### src/rtl/vga_timing_pkg.sv
// 640x480@60 VGA timing constants shared by the timing generator and the
// receive-side sync decoder, plus the decoder's lock state encoding.
package vga_timing_pkg;

  localparam int VGA_H_ACTIVE = 640;
  localparam int VGA_H_FP     = 16;
  localparam int VGA_H_SYNC   = 96;
  localparam int VGA_H_BP     = 48;
  localparam int VGA_H_TOTAL  = 800;

  localparam int VGA_V_ACTIVE = 480;
  localparam int VGA_V_FP     = 10;
  localparam int VGA_V_SYNC   = 2;
  localparam int VGA_V_BP     = 33;
  localparam int VGA_V_TOTAL  = 525;

  // Timing counters and measurements are 10 bits wide and saturate at all-ones.
  localparam int              CNT_W   = 10;
  localparam logic [CNT_W-1:0] CNT_MAX = '1;

  typedef enum logic [1:0] {
    LOCK_UNLOCKED = 2'd0,
    LOCK_CHECK    = 2'd1,
    LOCK_LOCKED   = 2'd2
  } lock_state_t;

  // Increment that sticks at CNT_MAX so a missing sync reads as "too long".
  function automatic logic [CNT_W-1:0] sat_inc(input logic [CNT_W-1:0] v);
    return (v == CNT_MAX) ? v : v + 10'd1;
  endfunction

endpackage

### src/rtl/sync_edge_detect.sv
// Registers one active-low sync input and flags its falling edge. Both
// registers reset high (sync idle) so reset never produces a false edge.
module sync_edge_detect (
  input  logic i_clk_25mhz,
  input  logic i_rst,
  input  logic i_sync,
  output logic o_fall
);

  logic sync_q;
  logic prev_q;

  // Input register followed by the previous-value register for edge detection.
  always_ff @(posedge i_clk_25mhz) begin
    // NOTE: non-blocking assignments let prev_q capture the old sync_q on the
    // same edge; blocking here would collapse the two stages into one.
    if (i_rst) begin
      sync_q <= 1'b1;
      prev_q <= 1'b1;
    end else begin
      sync_q <= i_sync;
      prev_q <= sync_q;
    end
  end

  assign o_fall = prev_q & ~sync_q;

endmodule

### src/rtl/vga_sync_decoder.sv
// Receive-side VGA decoder: turns active-low HSYNC/VSYNC plus 4:4:4 RGB back
// into pixel coordinates and a valid strobe, measures line/frame timing and
// reports lock against the nominal timing.
module vga_sync_decoder
  import vga_timing_pkg::*;
#(
  parameter int H_ACTIVE = VGA_H_ACTIVE,
  parameter int H_SYNC   = VGA_H_SYNC,
  parameter int H_BP     = VGA_H_BP,
  parameter int H_TOTAL  = VGA_H_TOTAL,
  parameter int V_ACTIVE = VGA_V_ACTIVE,
  parameter int V_SYNC   = VGA_V_SYNC,
  parameter int V_BP     = VGA_V_BP,
  parameter int V_TOTAL  = VGA_V_TOTAL
) (
  input  logic        i_clk_25mhz,
  input  logic        i_rst,
  input  logic        i_hsync,
  input  logic        i_vsync,
  input  logic [3:0]  i_red,
  input  logic [3:0]  i_green,
  input  logic [3:0]  i_blue,
  output logic [9:0]  o_x,
  output logic [9:0]  o_y,
  output logic        o_valid,
  output logic [11:0] o_rgb,
  output logic        o_sof,
  output logic [9:0]  o_h_total,
  output logic [9:0]  o_v_total,
  output logic        o_locked
);

  localparam logic [9:0] H_START = 10'(H_SYNC + H_BP);
  localparam logic [9:0] H_END   = 10'(H_SYNC + H_BP + H_ACTIVE - 1);
  localparam logic [9:0] V_START = 10'(V_SYNC + V_BP);
  localparam logic [9:0] V_END   = 10'(V_SYNC + V_BP + V_ACTIVE - 1);
  localparam logic [9:0] H_TOT   = 10'(H_TOTAL);
  localparam logic [9:0] V_TOT   = 10'(V_TOTAL);

  logic        hs_fall;
  logic        vs_fall;
  logic [11:0] rgb_q;
  logic [9:0]  h_cnt;
  logic [9:0]  v_cnt;
  logic [9:0]  h_meas;
  logic [9:0]  v_meas;
  logic [9:0]  h_nxt;
  logic [9:0]  v_nxt;
  logic        line_bad;
  logic        frame_ok;
  logic        bad_line_seen;
  logic        sync_lost;
  logic        active;
  logic        pix_valid;
  lock_state_t state;
  logic        good_cnt;

  sync_edge_detect u_hsync_edge (
    .i_clk_25mhz (i_clk_25mhz),
    .i_rst       (i_rst),
    .i_sync      (i_hsync),
    .o_fall      (hs_fall)
  );

  sync_edge_detect u_vsync_edge (
    .i_clk_25mhz (i_clk_25mhz),
    .i_rst       (i_rst),
    .i_sync      (i_vsync),
    .o_fall      (vs_fall)
  );

  // RGB input register, aligned with the sync input registers.
  always_ff @(posedge i_clk_25mhz) begin
    if (i_rst) rgb_q <= '0;
    else       rgb_q <= {i_red, i_green, i_blue};
  end

  // Position of the pixel currently in the input register, plus window and
  // measurement decode; h_nxt/v_nxt become h_cnt/v_cnt on the next edge.
  always_comb begin
    // NOTE: every output gets a default first so no path leaves one unassigned
    // and no latch is inferred.
    h_meas    = sat_inc(h_cnt);
    v_meas    = sat_inc(v_cnt);
    h_nxt     = hs_fall ? '0 : h_meas;
    v_nxt     = v_cnt;
    if (vs_fall)      v_nxt = '0;
    else if (hs_fall) v_nxt = v_meas;
    line_bad  = hs_fall && (h_meas != H_TOT);
    frame_ok  = (v_meas == V_TOT) && !bad_line_seen && !line_bad;
    sync_lost = (h_cnt == CNT_MAX) || (v_cnt == CNT_MAX);
    active    = (h_nxt >= H_START) && (h_nxt <= H_END) &&
                (v_nxt >= V_START) && (v_nxt <= V_END);
    pix_valid = active && (state == LOCK_LOCKED);
  end

  // Line/frame counters and the measured periods, sampled on each sync fall.
  always_ff @(posedge i_clk_25mhz) begin
    if (i_rst) begin
      h_cnt         <= CNT_MAX;
      v_cnt         <= CNT_MAX;
      bad_line_seen <= 1'b0;
      o_h_total     <= '0;
      o_v_total     <= '0;
    end else begin
      h_cnt <= h_nxt;
      v_cnt <= v_nxt;
      if (hs_fall) o_h_total <= h_meas;
      if (vs_fall) o_v_total <= v_meas;
      if (vs_fall)       bad_line_seen <= 1'b0;
      else if (line_bad) bad_line_seen <= 1'b1;
    end
  end

  // Lock FSM: two consecutive good frames to lock, any timing error drops it.
  always_ff @(posedge i_clk_25mhz) begin
    if (i_rst) begin
      state    <= LOCK_UNLOCKED;
      good_cnt <= 1'b0;
      o_locked <= 1'b0;
    end else begin
      case (state)
        LOCK_UNLOCKED: begin
          good_cnt <= 1'b0;
          if (vs_fall) state <= LOCK_CHECK;
        end
        LOCK_CHECK: begin
          if (vs_fall) begin
            if (!frame_ok) begin
              good_cnt <= 1'b0;
            end else if (good_cnt) begin
              state    <= LOCK_LOCKED;
              o_locked <= 1'b1;
              good_cnt <= 1'b0;
            end else begin
              good_cnt <= 1'b1;
            end
          end
        end
        LOCK_LOCKED: begin
          if (line_bad || (vs_fall && !frame_ok) || sync_lost) begin
            state    <= LOCK_UNLOCKED;
            o_locked <= 1'b0;
          end
        end
        default: begin
          state    <= LOCK_UNLOCKED;
          o_locked <= 1'b0;
          good_cnt <= 1'b0;
        end
      endcase
    end
  end

  // Output register: coordinates and colour update only for valid pixels.
  always_ff @(posedge i_clk_25mhz) begin
    if (i_rst) begin
      o_valid <= 1'b0;
      o_sof   <= 1'b0;
      o_x     <= '0;
      o_y     <= '0;
      o_rgb   <= '0;
    end else begin
      o_valid <= pix_valid;
      o_sof   <= pix_valid && (h_nxt == H_START) && (v_nxt == V_START);
      if (pix_valid) begin
        o_x   <= h_nxt - H_START;
        o_y   <= v_nxt - V_START;
        o_rgb <= rgb_q;
      end
    end
  end

endmodule
### config.mk
export PLATFORM = asap7
export DESIGN_NAME = vga_sync_decoder
export DESIGN_NICKNAME = d
export VERILOG_FILES = /design/src/rtl/vga_timing_pkg.sv /design/src/rtl/sync_edge_detect.sv /design/src/rtl/vga_sync_decoder.sv
export SDC_FILE = /design/constraint.sdc
export NUM_CORES = 1
export LEC_CHECK = 0
export ABC_AREA = 1
export ABC_CLOCK_PERIOD_IN_PS = 657
export BUFFER_PORTS_ARGS = -buffer_cell BUFx2_ASAP7_75t_R
export CORE_UTILIZATION = 40
export CORNER = TC
export CTS_CLUSTER_SIZE = 40
export DETAILED_ROUTE_END_ITERATION = 16
export GPL_ROUTABILITY_DRIVEN = 0
export GPL_TIMING_DRIVEN = 0
export PLACE_DENSITY = 0.7
export SETUP_SLACK_MARGIN = 40.0
export SYNTH_ARGS = -nofsm -noshare
export SYNTH_HDL_FRONTEND = slang
export SYNTH_SLANG_ARGS = --single-unit
export TNS_END_PERCENT = 20
### constraint.sdc
# times in ps, capacitances in fF
create_clock -name i_clk_25mhz -period 657 [get_ports i_clk_25mhz]
set_input_delay 131.4 -clock i_clk_25mhz [delete_from_list [all_inputs] [get_ports i_clk_25mhz]]
set_output_delay 131.4 -clock i_clk_25mhz [all_outputs]
set_load 1 [all_outputs]
# Yosys cells after proc, flatten, opt, wreduce, memory -nomap -nowiden
# Cells that the tools add are included.
# op_classes
addsub	4
magnitude_cmp	4
n_eq_ne	13
n_mux	20
bitwise	6
reduce_logical	21
# ops
cell	n
$mux 10	5
$eq 10x10->1 const B	3
$add 10x1->10 const B	2
$le 10x10->1 const B	2
$eq 10x6->1 const B	1
$eq 10x8->1 const B	1
$ge 10x6->1 const B	1
$ge 10x8->1 const B	1
$logic_and 1x1->1	10
$mux 2	5
$ne 10x10->1 const B	1
$reduce_and 5->1	2
$sub 10x6->10 const B	1
$sub 10x8->10 const B	1
$ne 2x2->1 const B	4
$mux 1	7
$pmux 2 s3	1
$not 1->1	4
$logic_not 1->1	3
$logic_or 1x1->1	3
$pmux 1 s3	1
$and 1x1->1	2
$eq 2x1->1 const B	1
$eq 2x2->1 const B	1
5 further kinds	5
# word_totals
reg_bits	95
inputBits	16
out_inout_bits	55
word_cells	86

# Longest topological paths before layout
# Gate-level depths: netlist of run 1.
# logic_depth
depth_word	12
ltp_mapped	15
ltp_nobuf	14

# Hierarchy
# From an unflattened synthesis of run 1, not the netlist that was laid out.
# unflattened
cells_unflattened	599
hier_area_um2	76.618
# modules_own_cells
mod	instances	cells_per_inst	area_each_um2	seq_area_each_um2
vga_sync_decoder	1	583	74.227	26.536
sync_edge_detect	2	8	1.196	0.583

# Least setup slack after synthesis of run 1
# No wires, ideal clock.
# synth_path
kind	reg-to-reg
startpoint	reg v_cnt[0]
endpoint	reg o_rgb[0]
setup_time_ps	21.5
arrival_time_ps	390.5
required_ps	635.5
path_slack_ps	245.0
path_stages_with_launch	14
n_path_buf	1
period_less_slack_ps	412.0
cell_sequence	DFFHQNx1 > NOR2x2 > NAND2x2 > NOR2x2 > AOI21x1 > AOI21x1 > NAND2x1 > AOI21x1 > INVx1 > AOI21x1 > INVx2 > BUFx3 > OAI21x1 > AOI21x1
# synth_between
elab_chain_len	8
word_cells_on_any_way	10
cone_classes	add/sub (1); order compare (2); eq/ne (1); mux (3); reduce/logical (3)
# synth_rtl
item	line	source
from (decl)	vga_sync_decoder.sv:44	logic [9:0] v_cnt;
from (signal assigned)	vga_sync_decoder.sv:107	v_cnt <= v_nxt;
$add 10x1->10 or $eq 10x10->1 (tied branches)	vga_timing_pkg.sv:29	return (v == CNT_MAX) ? v : v + 10'd1;
$mux 10	vga_timing_pkg.sv:29	
$mux 10 (*)	vga_sync_decoder.sv:88	else if (hs_fall) v_nxt = v_meas;
$mux 10 (*)	vga_sync_decoder.sv:87	if (vs_fall) v_nxt = '0;
$ge 10x6->1	vga_sync_decoder.sv:93	(v_nxt >= V_START) && (v_nxt <= V_END);
$logic_and 1x1->1	vga_sync_decoder.sv:92	active = (h_nxt >= H_START) && (h_nxt <= H_END) &&
$logic_and 1x1->1 (*)	vga_sync_decoder.sv:93	
$logic_and 1x1->1 (*)	vga_sync_decoder.sv:94	pix_valid = active && (state == LOCK_LOCKED);
to (signal assigned)	vga_sync_decoder.sv:169	o_rgb <= rgb_q;
to (decl)	vga_sync_decoder.sv:26	output logic [11:0] o_rgb,
# Every way passes the cells marked *; elsewhere a longest branch is shown, timed or not.
# A chain may end at the register's enable or synchronous reset.

# Final worst setup path of run 1
# layout_path
startpoint	reg v_cnt[0]
endpoint	reg o_rgb[3]
# Same word-level chain as after synthesis.

==> run metrics, run 1 <==
status finished clean; Reg-to-Reg End o_rgb[3]$_SDFFE_PP0P_; DRT iter0 DRCs 69; Yosys cell types 29; clock share of power 27.2%; count leader, synth INVx1; Cells after DPL 770; DR DRC count 0; # resized after CTS 0; CP required between 700 and 800 ps; Hold Path Sink o_locked$_SDFFE_PP0P_; antenna diode count 0; Critical Path Fanout Max 10; fmax 2180 MHz; Worst path most repeated cell AOI21x1; WS Path Type reg2reg; clock period minus worst slack 459 ps; Synth top area share 37.1%; Worst R2R Setup Slack ~200 ps; Period Utilization, post-route a little over two thirds; DR pass1 iterations 3; routed wl M3 674 µm; vias in the first global route 4689; min-delay worst type reg2reg; Slew headroom between 70% and 80%; # hold bufs at CTS 0; Area Overhead vs Synth 13.6%; first-pass GRT wire length 2.32 mm; Worst VDD drop 1510 µV; total of warnings raised by yosys 1; Largest stage delay, worst path slightly below 80 ps; io pins slightly above 70; synthesized cell area between 70 and 80 µm²; register area share after synthesis 37.1%; Reg2Reg Depth 13; Final Slew Violations 0; hold path cells 1; crit path max-delay cell type DFFHQNx1; Min-Delay Startpoint o_locked$_SDFFE_PP0P_; CTS tree built; worst hold slack 51.5 ps; Post-CTS Setup Bufs 0; DR vias 5012; Core Box Area around 180 µm²; Clk pin slew, worst setup/hold paths between 20 and 30 ps; crit-path cells NOR2x2, NAND2x2, NOR3x1, NOR2x1, AOI21x1, NOR3x1, AOI21x1, INVx1, AOI21x1, INVx2, BUFx3, OAI21x1, AOI21x1; RR Startpoint v_cnt[0]$_SDFF_PP1_; Synth area leader DFFHQNx1; M4 wire len around 130 µm; MaxCap Viol Count 0; die area 245 µm²; Worst Path Buf+Inv 3; layout cell share with drive strength beyond 1 about a quarter; Synth area leaders DFFHQNx1 (37%), AOI21x1 (8.9%), OAI21x1 (8.4%); WP data arrival between 500 and 600 ps; Final Util between 40% and 50%; Top FF cell, synth DFFHQNx1; Detailed Place HPWL 1.15 mm; CTS Buffer Depth 2; Skew-Pair Late Insertion Delay 66 ps; Max Clock Skew 4.18 ps; TNS Setup 0 ps; switching share of power between 30% and 40%; DIE WIDTH 15.7 µm; Post-Syn Instances 601; Leakage Power 71.2 nW; Int Power 0.296 mW; Rows 50; GRT Util Overall approximately 7.4%; count of final setup violators 0; WL M2 around 610 µm; port bufs 69; post-synthesis register bit count 95; top cells by count, synth INVx1 (123), DFFHQNx1 (95), AOI21x1 (57); Via density between 6 and 7; Async S/R FF share, synth 0%; clk sinks 95; power per cell area between 5000 and 6000 mW/mm²; unrepaired setup endpoints after global routing false; Die Y-Extent roughly 16 µm; htree depth 3; total gr overflow 0; post-DR wirelength/cell 1.83 µm; worst slew pin tran between 70 and 80 ps; fin cells ~790; DRT antenna net count 0; Psw about 0.15 mW; CTS Root Cell BUFx4; critical path endpoint category flip-flop; syn nets around 620; starting density of the core roughly two fifths; startpoint types flip-flop; Syn Area/Cell approximately 0.12 µm²; combinational power share 30.1%; Seq pwr share 42.8%; total wire length 1.43 mm; critical path's top delay family simple AND/OR/NAND/NOR gates; Fin. Hold Viols 0; largest net degree at the start of global routing 15; CTS buffer count 9; Post-layout nets roughly 700
metrics by stage:
stage | power, mW | setup WS (ps) | area, µm²
5_1_grt | 0.461 | 175 | 84.8
3_3_place_gp | 0.331 | 203 | 82.5
2_1_floorplan | 0.314 | 245 | 74.6
6_report | 0.447 | 198 | 84.8
4_1_cts | 0.449 | 197 | 84.8
3_5_place_dp | 0.333 | 201 | 82.5
power groups by stage:
stage	Combinational (mW)	Clock (mW)	Sequential [mW]
after floorplan	0.116	0	0.198
after global placement	0.133	0	0.198
after detailed placement	0.134	0	0.199
after CTS	0.135	0.123	0.191
after global routing	0.141	0.128	0.192
final	0.134	0.121	0.191
layout by cell type (no fill, tap or decap), types with 9 or more instances in the layout:
cell type,synthesis,layout
NAND3x1,37,37
AND2x2,20,20
OA21x2,12,12
BUFx2,21,91
DFFHQNx1,95,95
INVx1,123,123
NAND2x1,53,53
AOI21x1,57,57
BUFx4,0,9
OAI21x1,54,54
NOR2x1,40,40
AO21x1,25,25
worst register-to-register path, stage by stage (launching register included):
cell and delay [ps]:
DFFHQNx1 80, NOR2x2 36, NAND2x2 34, NOR3x1 42, NOR2x1 39, AOI21x1 32, NOR3x1 19, AOI21x1 22
INVx1 25, AOI21x1 28, INVx2 20, BUFx3 36, OAI21x1 19, AOI21x1 13
cell type report:
| cell class | count | area (µm²) |
|---|---|---|
| Clock buffer | 15 | 2.22 |
| Inverter | 124 | 5.44 |
| Sequential cell | 95 | 27.7 |
| Timing Repair Buffer | 69 | 5.03 |
| Fill cell | 912 | 99.0 |
| Multi-Input combinational cell | 353 | 39.2 |
| Buffer | 29 | 2.29 |
| Tap cell | 100 | 2.92 |
sequential cells by signal (all words and copies together) (netlist names), 2 cells and up:
signal / count
o_rgb: 12
o_v_total: 10
state: 2
o_x: 10
h_cnt: 10
o_y: 10
v_cnt: 10
rgb_q: 12
o_h_total: 10
worst max path at each step:
stage,from,end,cells past startpoint
global route,v_cnt[0]$_SDFF_PP1_,o_x[3]$_SDFFE_PP0P_,13
CTS,v_cnt[0]$_SDFF_PP1_,o_rgb[3]$_SDFFE_PP0P_,13
global placement,v_cnt[0]$_SDFF_PP1_,o_rgb[7]$_SDFFE_PP0P_,13
floorplan,v_cnt[0]$_SDFF_PP1_,o_rgb[0]$_SDFFE_PP0P_,13
detailed placement,v_cnt[0]$_SDFF_PP1_,o_rgb[3]$_SDFFE_PP0P_,13
finish,v_cnt[0]$_SDFF_PP1_,o_rgb[3]$_SDFFE_PP0P_,13
per-layer routing:
metal,part of all wire [%],global-route usage [%]
M4,8.9,2.75
M5,1.7,1.51
M2,42,17.7
M3,47,14.2
M7,0,0
M6,0,0
cells by family after synthesis:
kind of cell	after synthesis	synth area share (%)
AO/OA/AOI/OAI	162	24.5
XOR/XNOR	11	2.37
flip-flops	95	37.1
AND/OR/NAND/NOR	180	25.7
buffers and inverters	153	10.4
No activity file was read; power rests on OpenSTA's default activity.
==> inputs of run 2 (changes only) <==
--- a/config.mk
+++ b/config.mk
@@ -6,7 +6,7 @@
 export NUM_CORES = 1
 export LEC_CHECK = 0
 export ABC_AREA = 1
-export ABC_CLOCK_PERIOD_IN_PS = 657
+export ABC_CLOCK_PERIOD_IN_PS = 430
 export BUFFER_PORTS_ARGS = -buffer_cell BUFx2_ASAP7_75t_R
 export CORE_UTILIZATION = 40
 export CORNER = TC
==> constraint.sdc (replaced) <==
# times in ps, capacitances in fF
create_clock -name i_clk_25mhz -period 430 [get_ports i_clk_25mhz]
set_input_delay 86 -clock i_clk_25mhz [delete_from_list [all_inputs] [get_ports i_clk_25mhz]]
set_output_delay 86 -clock i_clk_25mhz [all_outputs]
set_load 1 [all_outputs]
==> run 2 against run 1 <==
Net effect: critical path depth rose by 1; first-iteration DRC count grew 7.2%; flip-flop and latch count is the same; global-route usage up 0.23 points.
==> run metrics, run 2 (same netlist as run 1, synthesis figures left out) <==
Worst path most repeated cell AOI21x1; vias in the first global route 4910 (+4.7%); total gr overflow 0 (unchanged); DRT iter0 DRCs 74 (+7.2%); antenna diode count 0 (unchanged); clock period minus worst slack 387 ps (-71.9 ps); register area 27.7 µm² (about the same); startpoint types flip-flop; crit path max-delay cell type DFFHQNx1; status finished clean; biggest regs o_rgb: 12 flops, rgb_q: 12 flops; Min-Delay Startpoint i_blue[0]; starting density of the core 40.6% (unchanged); Die Y-Extent 15.7 µm (unchanged); CTS Buffer Depth 2 (unchanged); port bufs 69 (unchanged); DR DRC count 0 (unchanged); Worst setup startpoint v_cnt[3]$_SDFF_PP1_; GRT Util Overall 7.66% (+0.23 points); clk sinks 95 (unchanged); Rows 50 (unchanged); commonest cells after routing, fill and taps aside INVx1 (119), DFFHQNx1 (94), BUFx2 (87); Post-layout nets 747 (+7.2%); DIE WIDTH 15.7 µm (unchanged); Clk pin slew, worst setup/hold paths 28 ps (about the same); worst slew pin tran 67.9 ps (-10.4 ps); DRT antenna net count 0 (unchanged); DR vias 5279 (+5.3%); Skew-Pair Late Insertion Delay 66 ps (about the same); Final Slew Violations 0 (unchanged); CTS Root Cell BUFx4; Detailed Place HPWL 1.15 mm (about the same); WP data arrival 440 ps (-73 ps); Final Power 0.713 mW (+59%); crit-path cells NOR2x1, NAND2x2, NOR2x2, INVx2, AOI21x1, AOI21x1, NOR2x1, NAND2x2, NOR2x1, AOI21x1, BUFx6f, BUFx6f, NAND3x1, AOI21x1; Slew headroom 78.8% (+3.2 points); io pins 71 (unchanged); CP required 482 ps (-228 ps); Largest stage delay, worst path 64 ps (-15 ps); M2 Track Usage GR 17.6% (-0.15 points); Worst VDD drop 2610 µV (+73%); unrepaired setup endpoints after global routing true; Critical Path Fanout Max 10 (unchanged); Cells after DPL 770 (unchanged); CTS tree built; Max Clock Skew 4.41 ps (+0.230 ps); Fin. Hold Viols 0 (unchanged); total wire length 1.51 mm (+5.4%); worst hold slack 36.9 ps (-14.6 ps); post-DR wirelength/cell 1.81 µm (-0.94%); Worst Path Buf+Inv 3 (unchanged); largest net degree at the start of global routing 15 (unchanged); MaxCap Viol Count 0 (unchanged); fmax 2580 MHz (+19%); commonest non-fill, non-tap cell in the layout INVx1; min-delay worst type in2reg; first-pass GRT wire length 2.40 mm (+3.5%); power per cell area 7850 mW/mm² (+49%); Area Overhead vs Synth 21.6%; Leakage Power 81.7 nW (+15%); CTS buffer count 9 (unchanged); # hold bufs at CTS 0 (unchanged); count of final setup violators 0 (unchanged); fillers 943 (+3.4%); DR pass1 iterations 3 (unchanged); busiest grt layer M2; grt M4 use 2.46% (-0.29 points); Period Utilization, post-route 90.1% (+20 points); critical path's top delay family simple AND/OR/NAND/NOR gates; M3 global-route usage 15.2% (+1.0 points); Core Box Area 184 µm² (unchanged); area of the multi-input gates 40.0 µm² (+2.1%); WS Path Type reg2reg; htree depth 3 (unchanged); RR Startpoint v_cnt[3]$_SDFF_PP1_; Via density 6.32 (-0.98%); die area 245 µm² (unchanged); fin cells 835 (+6.4%); critical path endpoint category flip-flop; layout cell share with drive strength beyond 1 31.8% (+7.3 points)
## run 2: worst reg2reg max path: stages (launching register included)
cell      delay, ps
DFFHQNx1         64
NOR2x1           26
NAND2x2          31
NOR2x2           31
INVx2            16
AOI21x1          14
AOI21x1          25
NOR2x1           25
NAND2x2          20
NOR2x1           18
AOI21x1          23
BUFx6f           24
BUFx6f           25
NAND3x1          18
AOI21x1          13
## run 2: where the power goes
group,switching (mW),internal (mW)
clock network,0.0863,0.0858
logic,0.146,0.103
registers,0.0101,0.281
total,0.243,0.470
## run 2: per-stage QoR
| step | area [µm²] | TNS, ps | setup WS (ps) | util [%] |
|---|---|---|---|---|
| 3_5_place_dp | 82.7 | -874 | -30.3 | 45.0 |
| 5_1_grt | 90.7 | 0 | 25.0 | 49.4 |
| 2_1_floorplan | 74.7 | 0 | 21.0 | - |
| 3_3_place_gp | 82.7 | -842 | -29.1 | 45.0 |
| 6_report | 90.7 | 0 | 42.5 | 49.4 |
| 4_1_cts | 87.8 | 0 | 27.1 | 47.8 |
## run 2: layer usage
metal | part of all wire (%) | wire length, µm | vias up
M1 | - | - | 2151
M6 | 0 | 0 | 0
M7 | 0 | 0 | -
M4 | 9.1 | 137 | 38
M5 | 2.2 | 33 | 0
M3 | 49 | 733 | 261
M2 | 40 | 605 | 2829
## run 2: final timing paths
| kind | end | slack [ps] | depth (start not counted) |
|---|---|---|---|
| max reg2reg | o_rgb[11]$_SDFFE_PP0P_ | 43 | 14 |
| min reg2reg | o_locked$_SDFFE_PP0P_ | 51 | 1 |
| min | rgb_q[0]$_SDFF_PP0_ | 37 | 2 |
| max | o_rgb[11]$_SDFFE_PP0P_ | 43 | 14 |
## run 2: cell type report
cell class	count	area share, %
Tap cell	100	3.21
Inverter	124	6.06
Sequential cell	95	30.5
Timing Repair Buffer	119	10.6
Clock inverter	1	0.0803
Multi-Input combinational cell	353	44.1
Clock buffer	14	2.11
Buffer	29	3.37
## run 2: timing repair
action	4_1_cts	5_1_grt
cloned	2	1
pin swaps	10	16
endpoints found under the setup margin	34	34
resized for setup	23	23
setup buffers	25	22
